===== src/rtl/spi_pkg.sv =====
// rtl/spi_pkg.sv - index/device codes, request word layout and FSM states for the SPI arbiter
package spi_pkg;

  localparam logic [2:0] READ_BYTE   = 3'd1;
  localparam logic [2:0] READ_2BYTE  = 3'd2;
  localparam logic [2:0] READ_4BYTE  = 3'd0;
  localparam logic [2:0] WRITE_BYTE  = 3'd5;
  localparam logic [2:0] WRITE_2BYTE = 3'd6;
  localparam logic [2:0] WRITE_4BYTE = 3'd4;
  localparam logic [2:0] START_BST   = 3'd7;
  localparam logic [2:0] END_BST     = 3'd3;

  localparam logic [1:0] DEV_SPI = 2'b01;
  localparam logic [1:0] DEV_MMU = 2'b00;

  localparam int DEST_HI = 63;
  localparam int DEST_LO = 62;
  localparam int ORIG_HI = 61;
  localparam int ORIG_LO = 60;
  localparam int IDX_HI  = 59;
  localparam int IDX_LO  = 57;
  localparam int ADDR_HI = 56;
  localparam int ADDR_LO = 32;
  localparam int DATA_HI = 31;
  localparam int DATA_LO = 0;

  typedef enum logic [1:0] {
    IDLE,
    ISSUE,
    WAIT_RSP,
    BURST
  } state_t;

  function automatic logic is_read(input logic [2:0] idx);
    return (idx == READ_BYTE) || (idx == READ_2BYTE) || (idx == READ_4BYTE);
  endfunction

  function automatic logic [1:0] id_onehot(input logic id);
    return id ? 2'b10 : 2'b01;
  endfunction

endpackage


===== src/rtl/spi_rr_arb.sv =====
// rtl/spi_rr_arb.sv - two-way round-robin grant with a last-winner pointer
module spi_rr_arb
  import spi_pkg::*;
(
  input  logic       clk,
  input  logic       rst,
  input  logic [1:0] req,
  input  logic       advance,
  output logic [1:0] gnt,
  output logic       gnt_id
);

  logic last;

  always_comb begin
    gnt_id = (req == 2'b11) ? ~last : req[1];
    gnt    = (req == 2'b00) ? 2'b00 : id_onehot(gnt_id);
  end

  // pointer comes out of reset at 1 so requester 0 wins the first tie
  always_ff @(posedge clk or posedge rst) begin
    if (rst) begin
      last <= 1'b1;
    end else if (advance && (req != 2'b00)) begin
      last <= gnt_id;
    end
  end

endmodule


===== src/rtl/spi_arbiter.sv =====
// rtl/spi_arbiter.sv - arbitrates two requesters onto one SPI master, with burst lock and read timeout
module spi_arbiter
  import spi_pkg::*;
#(
  parameter int TIMEOUT = 1024
) (
  input  logic        CLK,
  input  logic        reset,
  input  logic [1:0]  req_pndgn,
  input  logic [63:0] req_data0,
  input  logic [63:0] req_data1,
  output logic [1:0]  req_pop,
  output logic        spi_pndgn,
  output logic [63:0] spi_dout,
  input  logic        spi_pop,
  input  logic        spi_push,
  input  logic [63:0] spi_din,
  output logic [1:0]  rsp_push,
  output logic [63:0] rsp_data,
  output logic [1:0]  rsp_err,
  output logic        busy
);

  localparam int CW = (TIMEOUT > 2) ? $clog2(TIMEOUT) : 1;
  localparam logic [CW-1:0] CNT_LAST = CW'(TIMEOUT - 1);

  state_t        state, state_next;
  logic          lock, lock_next;
  logic          owner, owner_next;
  logic [CW-1:0] cnt, cnt_next;
  logic [1:0]    req_pop_next, rsp_push_next, rsp_err_next;
  logic          spi_pndgn_next, busy_next;
  logic [63:0]   spi_dout_next, rsp_data_next;
  logic [1:0]    req_avail, gnt;
  logic          gnt_id, take;
  logic [2:0]    cur_idx;

  // while a burst is locked only the owner is visible to the arbiter
  assign req_avail = (state == BURST) ? (req_pndgn & id_onehot(owner)) : req_pndgn;
  assign take      = ((state == IDLE) || (state == BURST)) && (req_avail != 2'b00);
  assign cur_idx   = spi_dout[IDX_HI:IDX_LO];

  spi_rr_arb u_arb (
    .clk     (CLK),
    .rst     (reset),
    .req     (req_avail),
    .advance (take),
    .gnt     (gnt),
    .gnt_id  (gnt_id)
  );

  always_comb begin
    state_next     = state;
    lock_next      = lock;
    owner_next     = owner;
    cnt_next       = cnt;
    req_pop_next   = 2'b00;
    rsp_push_next  = 2'b00;
    rsp_err_next   = 2'b00;
    spi_pndgn_next = spi_pndgn;
    spi_dout_next  = spi_dout;
    rsp_data_next  = rsp_data;
    case (state)
      IDLE, BURST: begin
        if (take) begin
          spi_dout_next                  = gnt_id ? req_data1 : req_data0;
          spi_dout_next[ORIG_HI:ORIG_LO] = {1'b0, gnt_id};
          owner_next                     = gnt_id;
          req_pop_next                   = gnt;
          spi_pndgn_next                 = 1'b1;
          state_next                     = ISSUE;
          if (spi_dout_next[IDX_HI:IDX_LO] == START_BST) begin
            lock_next = 1'b1;
          end
        end
      end
      ISSUE: begin
        if (spi_pop) begin
          spi_pndgn_next = 1'b0;
          if (is_read(cur_idx)) begin
            cnt_next   = '0;
            state_next = WAIT_RSP;
          end else if (cur_idx == END_BST) begin
            lock_next  = 1'b0;
            state_next = IDLE;
          end else begin
            state_next = lock ? BURST : IDLE;
          end
        end
      end
      WAIT_RSP: begin
        // a response arriving on the timeout edge still counts as a response
        if (spi_push) begin
          rsp_push_next = id_onehot(owner);
          rsp_data_next = spi_din;
          state_next    = lock ? BURST : IDLE;
        end else if (cnt == CNT_LAST) begin
          rsp_err_next  = id_onehot(owner);
          rsp_data_next = '0;
          lock_next     = 1'b0;
          state_next    = IDLE;
        end else begin
          cnt_next = cnt + 1'b1;
        end
      end
      default: state_next = IDLE;
    endcase
    busy_next = (state_next != IDLE);
  end

  always_ff @(posedge CLK or posedge reset) begin
    if (reset) begin
      state     <= IDLE;
      lock      <= 1'b0;
      owner     <= 1'b0;
      cnt       <= '0;
      req_pop   <= 2'b00;
      rsp_push  <= 2'b00;
      rsp_err   <= 2'b00;
      spi_pndgn <= 1'b0;
      spi_dout  <= '0;
      rsp_data  <= '0;
      busy      <= 1'b0;
    end else begin
      state     <= state_next;
      lock      <= lock_next;
      owner     <= owner_next;
      cnt       <= cnt_next;
      req_pop   <= req_pop_next;
      rsp_push  <= rsp_push_next;
      rsp_err   <= rsp_err_next;
      spi_pndgn <= spi_pndgn_next;
      spi_dout  <= spi_dout_next;
      rsp_data  <= rsp_data_next;
      busy      <= busy_next;
    end
  end

endmodule


===== config.mk =====
export PLATFORM = asap7
export DESIGN_NAME = spi_arbiter
export DESIGN_NICKNAME = d
export VERILOG_FILES = /design/src/rtl/spi_pkg.sv /design/src/rtl/spi_rr_arb.sv /design/src/rtl/spi_arbiter.sv
export SDC_FILE = /design/constraint.sdc
export NUM_CORES = 1
export LEC_CHECK = 0
export BUFFER_PORTS_ARGS = -buffer_cell BUFx2_ASAP7_75t_R
export CAP_MARGIN = 5
export CORE_AREA = 0.5 0.5 16.4 16.6
export CORNER = WC
export DETAILED_ROUTE_END_ITERATION = 10
export DIE_AREA = 0 0 16.9 17.1
export GPL_TIMING_DRIVEN = 1
export HOLD_SLACK_MARGIN = 2.0
export PLACE_DENSITY_LB_ADDON = 0.1
export SETUP_SLACK_MARGIN = 50.0
export SYNTH_ARGS = -nofsm -noshare
export SYNTH_HDL_FRONTEND = slang
export SYNTH_SLANG_ARGS = --single-unit

===== constraint.sdc =====
# times in ps, capacitances in fF
create_clock -name CLK -period 980 [get_ports CLK]
set_input_delay 98 -clock CLK [delete_from_list [all_inputs] [get_ports CLK]]
set_output_delay 98 -clock CLK [all_outputs]
set_load 0.5 [all_outputs]

* After elaboration in Yosys (flattened, before gate mapping)
Index checks and enable logic that the tools add are counted.
** Word-level totals
- Register bits :: 150
- Output and inout bits :: 136
** Cells by class
- Add/subtract/negate cells :: 1
- Equal/unequal tests :: 18
- Muxes and demuxes :: 39
- Bitwise gates (word level) :: 2
- Reductions and logical operators :: 19
** Operators by type and width (count)
- two-way mux 64 bit :: 3
- two-way mux 10 bit :: 4
- two-way mux 2 bit :: 18
- case mux 10 bit (2 select lines) :: 1
- inequality test 2 bit (second input constant) :: 8
- adder 10 x 1 -> 10 bit (second input constant) :: 1
- == test 10 bit (second input constant) :: 1
- two-way mux 1 bit :: 10
- nonzero test 2 bit :: 5
- AND reduction 7 bit :: 1
- == test 2 bit (second input constant) :: 3
- == test 3 x 2 -> 1 bit (second input constant) :: 2
- case mux 2 bit (3 select lines) :: 1
- AND reduction 5 bit :: 1
- zero test 2 bit :: 2
- AND reduction 2 bit :: 2
- == test 3 x 1 -> 1 bit (second input constant) :: 1
- == test 3 bit (second input constant) :: 1
- zero test 3 bit :: 1
- logical OR 1 bit :: 3
- case mux 1 bit (3 select lines) :: 1
- AND reduction 3 bit :: 1
- AND 2 bit :: 1
- == test 2 x 1 -> 1 bit (second input constant) :: 1
- 5 further kinds :: 6

* Longest topological paths before layout
Gate-level depths: netlist of the first run.
- Depth in word-level cells :: 10
- Depth in mapped cells :: 9
- Mapped depth without buffers :: 5

* Hierarchy
From an unflattened synthesis of the first run, not the netlist that was laid out.
** Unflattened totals
- Cell total of the unflattened synthesis :: 824
- Area, all modules :: 111.231 µm²
** Modules (own cells, without submodules)
- spi_arbiter :: times used 1, cells each 814, area an instance 110.137 µm², seq. area each 56.104 µm²
- spi_rr_arb :: times used 1, cells each 10, area an instance 1.094 µm², seq. area each 0.379 µm²

* Least setup slack after synthesis of the first run
No wires, ideal clock.
- Kind :: register -> register
- Start point :: reg cnt[0]
- End point :: reg rsp_data[0]
- Arrival time :: 454.2 ps
- Required time :: 969.1 ps
- Setup slack :: 514.9 ps
- Stages on the path, launching flop included :: 8
- Path buffers :: 3
- Cells stage by stage :: DFFASRHQNx1 OR3x2 OR4x1 BUFx6f AO21x2 BUFx6f AO32x1 BUFx3
** On the way
- Cells in the longest elaborated chain, start to end :: 3
** RTL lines
- start: declaration :: line spi_arbiter.sv:30 : logic [CW-1:0] cnt, cnt_next;
- start signal: assignment :: line spi_arbiter.sv:128 : cnt <= cnt_next;
- == test 10 bit :: line spi_arbiter.sv:97 : end else if (cnt == CNT_LAST) begin
- nonzero test 2 bit (no line)
- AND reduction 2 bit (no line)
- end signal: assignment :: line spi_arbiter.sv:134 : rsp_data <= rsp_data_next;
- end: declaration :: line spi_arbiter.sv:19 : output logic [63:0] rsp_data,
No other way between the ends.
A chain may end at the register's enable or synchronous reset.

* Worst setup path in the final report of the first run
- Start point :: reg state[0]
- End point :: reg spi_dout[50]
** On the way
- Cells in the longest elaborated chain, start to end :: 5
** RTL lines
- start: declaration :: line spi_arbiter.sv:27 : state_t state, state_next;
- start signal: assignment :: line spi_arbiter.sv:125 : state <= state_next;
- == test 2 bit :: line spi_arbiter.sv:39, spi_arbiter.sv:40, spi_arbiter.sv:63
- two-way mux 2 bit :: line spi_arbiter.sv:39 : assign req_avail = (state == BURST) ? (req_pndgn & id_onehot(owner)) : req_pndgn;
- == test 2 bit or nonzero test 2 bit (tied branches) :: line spi_rr_arb.sv:16, spi_arbiter.sv:40
- two-way mux 1 bit or logical AND 1 bit (tied branches) :: line spi_rr_arb.sv:16, spi_arbiter.sv:40
- two-way mux 64 bit or AND reduction 2 bit (tied branches)
- end signal: assignment :: line spi_arbiter.sv:133 : spi_dout <= spi_dout_next;
- end: declaration :: line spi_arbiter.sv:14 : output logic [63:0] spi_dout,
Parallel ways exist; a longest one is shown, timed or not.

==> results.ini, run 1 <==
[floorplan]
die_w_um = 16.90
core.rowCount = 59
initial_core_util_pct = 45.15
dieArea_sq_um = 289.0
io-pin-count = 334
fp.dieH_um = 17.10
core-area_sq_um = 252.0

[critical_path]
cp_cell_sequence = NOR2x1, AND2x2, OAI21x1, BUFx3, AO21x1, AO21x1
crit_arrival_ps = 707
cp_max_fo = 52
slowest_delay_ps = 132
worst_r2r_path_depth = 6
crit_required_ps = 1070
critPathMostFrequentCell = AO21x1
crit_type = reg -> reg
start_kind = flip-flop
crit_slowest_cell = DFFASRHQNx1
cp-end-kind = flip-flop

[run]
maxCapViolations = 0

[yosys]
syn_area_per_cell_sq_um = 0.1369
yosys.area.top_type = DFFASRHQNx1
synth_area_sq_um = 113.8
synthCells = 831
synthTopCellsByArea = DFFASRHQNx1 (50%), AO21x1 (11%), AO32x1 (6.6%)
ys_warn_count = 1
synth-seq-cells = 149
ys.flop_type = DFFASRHQNx1
synth_common_cells = DFFASRHQNx1 (149), INVx1 (149), AO21x1 (138)
netlist.area_leader.share_pct = 49.63
async_reset_ff_share_pct = 100.0
seq_area_frac_synth_pct = 49.63
netlist-cell-type-count = 28

[timing]
max_slew.worst_pin.slew_ps = 276.7
setup_tns_ps = 0
fin_crit_ps = 617.7
fmax_mhz = 1619
period_share_pct = 63.03
final.setup.worst_slack_ps = 362.4
slew_violations = 0
fin_skew_ps = 8.276
finalSetupViolations = 0
maxSlewHeadroom_pct = 13.53
finalHoldViolCount = 0
rsz0062_at_grt = false

[routing]
vias_per_cell = 6.571
drt-initial-drc-count = 300
drtPass1Iterations = 4
wl_mm = 2.502
ant_nets = 0
route.detailed.drc = 0
via_count = 8970
routedWlPerCell_um = 1.833

[clock_tree]
path_clk_slew_ps = 25
numClockSinks = 149
insertion_delay_ps = 124
numCtsBuffers = 17
cts_max_path_buffers = 2
cts_hold_buf = 0
cts-resized-gates = 0
cts_tree = done
htree_levels = 4
cts_setup_buffers = 0
root_buffer = BUFx4

[place]
gp_congestion = 0.5487
dp_hpwl_mm = 1.766
portBuffers = 328
placed_area_sq_um = 137.5
place_ws_ps = 360.2

[final_layout]
fin_util_pct = 57.71
area_delta_synth_final_pct = 27.83
fin_area_sq_um = 145.5
fillers = 1442
final_nets = 1432
num_antenna_cells = 0
layout-drive-gt1-share_pct = 39.86

[power_and_ir_drop]
ir_drop_v = 0.001781
p_int_w = 0.0004596
leakage_nw = 1351
pwr-share-seq_pct = 37.3
power_density_mw_per_mm2 = 4844
p_sw_share_pct = 34.59
clock_power_share_pct = 18.5
comb_power_share_pct = 44.2
switching_power_w = 0.0002438

[grt]
gr-total-overflow = 0
grt_pass1_wl_mm = 3.903
grt_pass1_vias = 8244
grt_util_all_layers_pct = 10.29
grt_start_max_net_pins = 82

[run_status]
status = finished, final reports clean

[hold_path]
whs_path_depth = 2
hp-class = in -> reg

==> area by class of cell <==
cell class | count | area [sq um] | share of cell area, %
Clock buffer | 19 | 3.747 | 2.576
Tie cell | 150 | 6.561 | 4.510
Timing Repair Buffer | 368 | 26.94 | 18.52
Sequential cell | 149 | 56.48 | 38.83
Inverter | 149 | 6.590 | 4.530
Multi-Input combinational cell | 399 | 39.70 | 27.29
Tap cell | 118 | 3.441 | 2.365
Clock inverter | 13 | 1.997 | 1.373
==> cell families (layout without fill, tap and decap cells) <==
group / after synthesis / count (layout) / synth area share, %
AO/OA/AOI/OAI: 298 / 298 / 26.98
AND/OR/NAND/NOR: 101 / 101 / 7.892
other: 2 / 150 / 0.07687
buffers and inverters: 281 / 549 / 15.41
flip-flops: 149 / 149 / 49.63
==> power groups by stage <==
stage | clock [W] | sequential [W] | combinational, W
6_report | 0.000130 | 0.000263 | 0.000311
3_3_place_gp | 0 | 0.000265 | 0.000309
5_1_grt | 0.000136 | 0.000267 | 0.000331
3_5_place_dp | 0 | 0.000266 | 0.000311
2_1_floorplan | 0 | 0.000260 | 0.000269
4_1_cts | 0.000132 | 0.000263 | 0.000311
==> sequential cells by signal, indices dropped and copies added, names as in the netlist <==
signal / cells
lock: 1
rsp_data: 64
state: 2
busy: 1
spi_dout: 63
req_pop: 2
rsp_err: 2
u_arb.last: 1
rsp_push: 2
cnt: 10
spi_pndgn: 1
==> final timing paths <==
path | start | end | slack (ps)
worst max-delay path | state[0] | spi_dout[50] | 362
worst max register to register | state[0] | spi_dout[50] | 362
min in group asynchronous | reset | spi_dout[23] | 17
worst min-delay path | spi_din[6] | rsp_data[6] | 8
worst min register to register | cnt[9] | cnt[9] | 84
max in group asynchronous | reset | spi_dout[59] | 740
==> placed cells by master (no fill, tap or decap), types with 3 or more instances in the layout <==
cell and instances:
CKINVDCx5p33 3, INVx1 148, BUFx10 17, OAI21x1 11
BUFx2 364, NAND2x1 3, NOR2x1 62, TIEHIx1 149
AO221x1 3, INVx5 3, AND2x2 11, OA211x2 64
AND3x1 5, AOI21x1 3, OA21x2 12, INVx6 4
DFFASRHQNx1 149, AO21x1 137, OR2x2 4, OR3x1 9
AO32x1 64
==> worst max-delay path: cells and delay by family (launching register included) <==
kind                   cells  cell delay [ps]
and+or+nand+nor            2              130
buffers and inverters      1              115
DFF                        1              132
AOI/OAI and AO/OA          3              178
==> metrics by stage <==
stage	total power, W	std cells	hold slack, ps
global placement	0.0005741	1303	83.92
CTS	0.0007068	1335	3.270
global route	0.0007340	1365	2.277
detailed placement	0.0005765	1303	84.47
finish	0.0007047	1365	7.687
floorplan	0.0005294	979	79.98
==> routing by layer <==
layer  share of wire [%]  routed length (um)  vias to the layer above  track usage (%)
M7                     0                   0                        -                0
M1                     -                   -                     3404                -
M5                   5.2                 130                        2            4.067
M3                    45                1130                      651            18.28
M2                    36                 891                     4725            24.25
M4                    14                 350                      188            4.917
M6                     0                   0                        0                0
Note: power is estimated with default switching activity, not from simulation.
==> inputs of run 2 (changes only) <==
--- a/config.mk
+++ b/config.mk
@@ -5,12 +5,13 @@
 export SDC_FILE = /design/constraint.sdc
 export NUM_CORES = 1
 export LEC_CHECK = 0
+export ABC_AREA = 1
 export BUFFER_PORTS_ARGS = -buffer_cell BUFx2_ASAP7_75t_R
 export CAP_MARGIN = 5
-export CORE_AREA = 0.5 0.5 16.4 16.6
+export CORE_AREA = 0.5 0.5 15.3 15.5
 export CORNER = WC
 export DETAILED_ROUTE_END_ITERATION = 10
-export DIE_AREA = 0 0 16.9 17.1
+export DIE_AREA = 0 0 15.8 16
 export GPL_TIMING_DRIVEN = 1
 export HOLD_SLACK_MARGIN = 2.0
 export PLACE_DENSITY_LB_ADDON = 0.1
==> constraint.sdc (replaced) <==
# times in ps, capacitances in fF
create_clock -name CLK -period 613 [get_ports CLK]
set_input_delay 61.3 -clock CLK [delete_from_list [all_inputs] [get_ports CLK]]
set_output_delay 61.3 -clock CLK [all_outputs]
set_load 0.5 [all_outputs]
==> run 2 against run 1 <==
Clock skew decreased by 0.20 ps; synthesized cell count decreased by 7.5%; global-route usage increased by 2.4 points; flip-flop and latch count unchanged; wire length increased by 6.9%; combinational power increased by 93%; first-iteration DRC count decreased by 24%; via count increased by 9.3%; critical endpoint is now spi_dout[40]; die area decreased by 13%; register-to-register slack got worse by 290 ps.
==> results.ini, run 2 <==
[timing]
fin_crit_ps = 545.3  ; -72.32 ps
rsz0062_at_grt = false
maxSlewHeadroom_pct = 16.19  ; +2.7 points
period_share_pct = 88.96  ; +26 points
finalSetupViolations = 0  ; unchanged
fmax_mhz = 1834  ; +13%
setup_tns_ps = 0  ; unchanged
max_slew.worst_pin.slew_ps = 268.2  ; -8.513 ps
slew_violations = 0  ; unchanged
finalHoldViolCount = 0  ; unchanged
fin_skew_ps = 8.073  ; -0.2031 ps
whs_ps = 14.66  ; +6.975 ps

[power_and_ir_drop]
leakage_nw = 1690  ; +25%
comb_power_share_pct = 49.0  ; +4.8 points
switching_power_w = 0.0004214  ; +73%
clock_power_share_pct = 17.2  ; -1.3 points
fin_total_pwr_w = 0.001223  ; +74%
ir_drop_v = 0.002296  ; +29%
power_density_mw_per_mm2 = 7227  ; +49%
pwr-share-seq_pct = 33.9  ; -3.4 points
p_sw_share_pct = 34.45  ; -0.14 points
p_int_w = 0.0008000  ; +74%

[floorplan]
initial_core_util_pct = 48.71  ; +3.6 points
dieArea_sq_um = 252.8  ; -13%
core.rowCount = 55  ; -6.8%
core-area_sq_um = 218.9  ; -13%
io-pin-count = 334  ; unchanged
fp.dieH_um = 16  ; -6.4%
die_w_um = 15.80  ; -6.5%

[yosys]
yosysMostFrequentCell = INVx1
netlist-cell-type-count = 27  ; -3.6%
async_reset_ff_share_pct = 100.0  ; unchanged
synthTopCellsByArea = DFFASRHQNx1 (53%), INVx1 (10%), OAI22x1 (8.8%)
netlist.area_leader.share_pct = 52.97  ; +3.3 points
synth-seq-cells = 149  ; unchanged
seq_area_frac_synth_pct = 52.97  ; +3.3 points
syn_area_per_cell_sq_um = 0.1387  ; +1.3%
ys_warn_count = 1  ; unchanged
synthCells = 769  ; -7.5%
yosys.area.top_type = DFFASRHQNx1
ys.flop_type = DFFASRHQNx1
synth_common_cells = INVx1 (250), DFFASRHQNx1 (149), AO21x1 (81), OAI22x1 (64), AND2x2 (42)
synth_area_sq_um = 106.6  ; -6.3%

[grt]
grt_pass1_wl_mm = 4.209  ; +7.8%
globalRoutem4Util_pct = 5.178  ; +0.26 points
grt_start_max_net_pins = 91  ; +11%
use_m2_pct = 27.88  ; +3.6 points
gr-total-overflow = 0  ; unchanged
m3_usage_pct = 24.99  ; +6.7 points
grt_util_all_layers_pct = 12.70  ; +2.4 points
grt_busiest_layer = M2
grt_pass1_vias = 9333  ; +13%

[final_layout]
num_antenna_cells = 0  ; unchanged
final_common_cell = BUFx2
top_regs = rsp_data: 64 flops, spi_dout: 63 flops, cnt: 10 flops
largest_reg_flops = 64  ; unchanged
final_nets = 1778  ; +24%
fin_util_pct = 77.31  ; +20 points
largest_register = rsp_data
layout-drive-gt1-share_pct = 48.15  ; +8.3 points
area_delta_synth_final_pct = 58.71
final_cell_mix = BUFx2 (670), INVx1 (248), DFFASRHQNx1 (149), TIEHIx1 (149), AO21x1 (81)

[clock_tree]
root_buffer = BUFx4
numCtsBuffers = 17  ; unchanged
path_clk_slew_ps = 25  ; about the same
htree_levels = 4  ; unchanged
cts_max_path_buffers = 2  ; unchanged
cts_tree = done
insertion_delay_ps = 122  ; -2 ps
numClockSinks = 149  ; unchanged

[hold_path]
hp-class = in -> reg

[critical_path]
crit_arrival_ps = 634  ; -73 ps
crit_slowest_cell = DFFASRHQNx1
cp-end-kind = flip-flop
slowest_delay_ps = 109  ; -23 ps
cp_max_fo = 37  ; -29%
crit_required_ps = 702  ; -368 ps
start_kind = flip-flop
cp_cell_sequence = NOR2x1, AOI21x1, NAND2x2, NAND2x1, AND2x2, BUFx4, AO21x1, BUFx2
crit_type = reg -> reg

[run_status]
status = finished, final reports clean

[place]
portBuffers = 328  ; unchanged
dp_hpwl_mm = 1.656  ; -6.2%
gp_congestion = 0.5521  ; +0.62%

[routing]
drtPass1Iterations = 4  ; unchanged
ant_nets = 0  ; unchanged
route.detailed.drc = 0  ; unchanged
routedWlPerCell_um = 1.571  ; -14%
wl_mm = 2.675  ; +6.9%
vias_per_cell = 5.757  ; -12%
via_count = 9805  ; +9.3%
drt-initial-drc-count = 227  ; -24%

[run]
maxCapViolations = 0  ; unchanged

## run 2: changes by cell type after synthesis, sizes merged, moves of 31 or more
cell / change
AND2: +31
AO21: -58
AO32: -64
BUF: -95
INV: +103
NOR2: -31
OA211: -64
OAI22: +64
## run 2: metrics by stage
stage	cell area [sq um]	setup WS [ps]	instances
after floorplan	113.1	97.70	917
after global placement	139.0	79.16	1334
after detailed placement	139.0	76.60	1334
after CTS	164.6	53.12	1641
after global routing	169.2	55.08	1703
final	169.2	67.67	1703
## run 2: final cells by class
type                    count  area [sq um]
flip-flops and latches    149         56.48
repair buffers            681         50.23
fillers                  1076         49.67
multi-input cells         329         36.04
inverters                 252         11.14
tie cells                 150         6.561
clock buffers              21         4.068
well taps                 110         3.208
clock inverters            11         1.516
## run 2: worst max-delay path, delay by kind of cell (launching register included)
kind	cells	cell delay, ps
simple gates	4	176
compound gates	2	110
flops	1	109
buf+inv	2	101
## run 2: power by group through the flow
stage / clock [W] / combinational, W / sequential [W]
floorplan: 0 / 0.000354 / 0.000411
global placement: 0 / 0.000497 / 0.000415
detailed placement: 0 / 0.000499 / 0.000417
CTS: 0.000213 / 0.000574 / 0.000413
global route: 0.000220 / 0.000630 / 0.000420
finish: 0.000210 / 0.000599 / 0.000414
## run 2: kinds of logic after synthesis
family	count (synthesis)	synth area share, %
compound gates	217	24.04
buf+inv	289	13.21
flops	149	52.97
simple gates	112	9.707
other cells	2	0.08203
## run 2: worst paths after layout
| kind | cells after the start | to | startpoint | slack (ps) |
|---|---|---|---|---|
| max | 8 | spi_dout[40] | state[0] | 68 |
| min | 5 | rsp_data[26] | spi_din[26] | 15 |
| max reg2reg | 8 | spi_dout[40] | state[0] | 68 |
| min reg2reg | 1 | rsp_data[19] | rsp_data[19] | 82 |
| max in group asynchronous | 5 | rsp_data[24] | reset | 367 |
| min in group asynchronous | 4 | rsp_data[36] | reset | 29 |
## run 2: repair_timing
item	CTS	global route
resized for setup	0	4
hold endpoints to repair	200	84
setup endpoints to repair	0	67
setup buffers	0	3
hold buffers	275	59
## run 2: routing by layer
metal  up-vias  routed length [um]
M5           0                 132
M2        5043                 845
M4         189                 351
M3         748                1346
M1        3825                   -
M6           0                   0
M7           -                   0
==> inputs of run 3 (changes only) <==
--- a/config.mk
+++ b/config.mk
@@ -8,13 +8,14 @@
 export ABC_AREA = 1
 export BUFFER_PORTS_ARGS = -buffer_cell BUFx2_ASAP7_75t_R
 export CAP_MARGIN = 5
-export CORE_AREA = 0.5 0.5 15.3 15.5
+export CORE_AREA = 0.5 0.5 15 15.2
 export CORNER = WC
+export CTS_BUF_LIST = BUFx8_ASAP7_75t_R
 export DETAILED_ROUTE_END_ITERATION = 10
-export DIE_AREA = 0 0 15.8 16
+export DIE_AREA = 0 0 15.5 15.7
 export GPL_TIMING_DRIVEN = 1
 export HOLD_SLACK_MARGIN = 2.0
-export PLACE_DENSITY_LB_ADDON = 0.1
+export PLACE_DENSITY = 0.83
 export SETUP_SLACK_MARGIN = 50.0
 export SYNTH_ARGS = -nofsm -noshare
 export SYNTH_HDL_FRONTEND = slang
==> run 3 against run 2 <==
First-iteration DRC count down 57%; design area down 8.8%; wire length down 0.19%; flip-flop and latch count unchanged; critical path depth down 1; combinational power down 7.8%; clock-buffer cell count down 3; total power down 6.0%; sequential share of layout area up 3.2 points; die area down 3.7%; critical path type unchanged; critical endpoint is now spi_dout[45]; largest cell class unchanged; largest power group unchanged.
==> results.ini, run 3 (synthesized netlist as in run 2, its figures left out) <==
[critical_path]
cp-end-kind = flip-flop
crit_slowest_cell = DFFASRHQNx1
slowest_delay_ps = 108  ; about the same
crit_required_ps = 672  ; -30 ps
cp_max_fo = 67  ; +81%
start_kind = flip-flop
crit_arrival_ps = 617  ; -18 ps
worst-path-buf-inv = 1  ; -1
cp_cell_sequence = NOR2x1, AOI21x1, OAI21x1, BUFx8, AND2x2, AO21x1, AO21x1
critPathMostFrequentCell = AO21x1
crit_type = reg -> reg
crit_family = compound AO/OA/AOI/OAI gates

[floorplan]
core.rowCount = 54  ; -1.8%
core-area_sq_um = 210.2  ; -4.0%
dieArea_sq_um = 243.4  ; -3.7%
io-pin-count = 334  ; unchanged
die_w_um = 15.50  ; -1.9%
initial_core_util_pct = 50.73  ; +2.0 points
fp.dieH_um = 15.70  ; -1.9%

[final_layout]
fin_area_sq_um = 154.4  ; -8.8%
largest_register = rsp_data
top_regs = rsp_data: 64 flops, spi_dout: 63 flops, cnt: 10 flops
fin_util_pct = 73.44  ; -3.9 points
finalNonFillerCells = 1508  ; -11%
final_common_cell = BUFx2
final_cell_mix = BUFx2 (481), INVx1 (248), DFFASRHQNx1 (149), TIEHIx1 (149), AO21x1 (81)
final_nets = 1585  ; -11%
layout-drive-gt1-share_pct = 40.93  ; -7.2 points
largest_reg_flops = 64  ; unchanged
num_antenna_cells = 0  ; unchanged
area_delta_synth_final_pct = 44.78

[power_and_ir_drop]
p_int_w = 0.0007341  ; -8.2%
pwr-share-seq_pct = 35.9  ; +2.0 points
switching_power_w = 0.0004139  ; -1.8%
p_sw_share_pct = 36.01  ; +1.6 points
ir_drop_v = 0.002962  ; +29%
clock_power_share_pct = 16.0  ; -1.2 points
power_density_mw_per_mm2 = 7445  ; +3.0%
comb_power_share_pct = 48.0  ; -1.0 points
leakage_nw = 1474  ; -13%

[routing]
route.detailed.drc = 0  ; unchanged
wl_mm = 2.670  ; -0.19%
m3_length_mm = 1.270  ; -5.6%
drtPass1Iterations = 3  ; -1
wl_m4_um = 473  ; +35%
drt-initial-drc-count = 98  ; -57%
ant_nets = 0  ; unchanged
vias_per_cell = 6.099  ; +5.9%
via_count = 9197  ; -6.2%
drt-m2-wl_um = 824  ; -2.5%
routedWlPerCell_um = 1.771  ; +13%

[timing]
slew_violations = 0  ; unchanged
period_share_pct = 90.98  ; +2.0 points
rsz0062_at_grt = false
fin_skew_ps = 7.114  ; -0.9582 ps
fmax_mhz = 1793  ; -2.2%
setup_tns_ps = 0  ; unchanged
maxSlewHeadroom_pct = 6.268  ; -9.9 points
max_slew.worst_pin.slew_ps = 299.9  ; +31.76 ps
fin_crit_ps = 557.7  ; +12.36 ps
finalSetupViolations = 0  ; unchanged
finalHoldViolCount = 0  ; unchanged

[run_status]
status = finished, final reports clean

[clock_tree]
insertion_delay_ps = 90  ; -32 ps
cts_tree = done
path_clk_slew_ps = 27  ; +2 ps
numClockSinks = 149  ; unchanged
cts_max_path_buffers = 2  ; unchanged
root_buffer = BUFx8
numCtsBuffers = 17  ; unchanged
htree_levels = 4  ; unchanged

[hold_path]
hp-class = in -> async

[place]
gp_congestion = 0.5790  ; +4.9%
dp_hpwl_mm = 1.785  ; +7.8%
placed_area_sq_um = 138.3  ; -0.50%
portBuffers = 328  ; unchanged
dp_cells = 1324  ; -0.75%

[grt]
gr-total-overflow = 0  ; unchanged
grt_start_max_net_pins = 98  ; +7.7%
grt_pass1_vias = 8805  ; -5.7%
grt_util_all_layers_pct = 13.44  ; +0.74 points
grt_pass1_wl_mm = 4.280  ; +1.7%

[run]
maxCapViolations = 0  ; unchanged

run 3: cell type report:
cell class / count / area, sq um
tie: 150 / 6.561
clock buffer: 18 / 3.149
sequential: 149 / 56.48
timing repair buffer: 488 / 36.06
tap: 108 / 3.149
inverter: 252 / 11.14
fill: 936 / 55.83
multi-input combinational: 329 / 35.98
clock inverter: 14 / 1.866
run 3: worst register-to-register path: cells and delay by family (launching register included):
family / cells / stage delay [ps]
compound gates: 4 / 173
buf+inv: 1 / 80
flops: 1 / 108
simple gates: 2 / 168
run 3: metrics by stage:
stage / total power, W / hold WS (ps) / worst slack [ps]
5_1_grt: 0.001189 / 10.89 / 58.21
4_1_cts: 0.001139 / 3.852 / 67.17
3_5_place_dp: 0.0009197 / 82.57 / 82.90
6_report: 0.001149 / 9.964 / 55.31
3_3_place_gp: 0.0009117 / 82.42 / 85.28
2_1_floorplan: 0.0007651 / 64.84 / 97.70
run 3: timing repair:
action	in CTS	in global routing
hold buffers	145	1
setup endpoints to repair	0	13
gates resized for setup	0	1
hold endpoints to repair	122	1
setup buffers	0	6
run 3: power by group through the flow:
stage / sequential [W] / clock [W] / combinational, W
2_1_floorplan: 0.000411 / 0 / 0.000354
3_3_place_gp: 0.000414 / 0 / 0.000497
3_5_place_dp: 0.000416 / 0 / 0.000503
4_1_cts: 0.000412 / 0.000186 / 0.000541
5_1_grt: 0.000419 / 0.000192 / 0.000578
6_report: 0.000413 / 0.000184 / 0.000552
run 3: worst paths after layout:
| check | startpoint | endpoint | slack (ps) | cells past startpoint |
|---|---|---|---|---|
| worst max-delay path | state[1] | spi_dout[45] | 55 | 7 |
| worst min-delay path | reset | rsp_data[21] | 10 | 2 |
| worst max register to register | state[1] | spi_dout[45] | 55 | 7 |
| worst min register to register | rsp_data[11] | rsp_data[11] | 82 | 1 |
| max in group asynchronous | reset | rsp_data[39] | 377 | 3 |
| min in group CLK | spi_din[2] | rsp_data[2] | 19 | 4 |
run 3: per-layer routing:
layer | global-route usage (%) | share of wire [%]
M7 | 0 | 0
M6 | 0 | 0
M5 | 3.372 | 3.8
M4 | 6.502 | 18
M3 | 26.69 | 48
M2 | 29.69 | 31
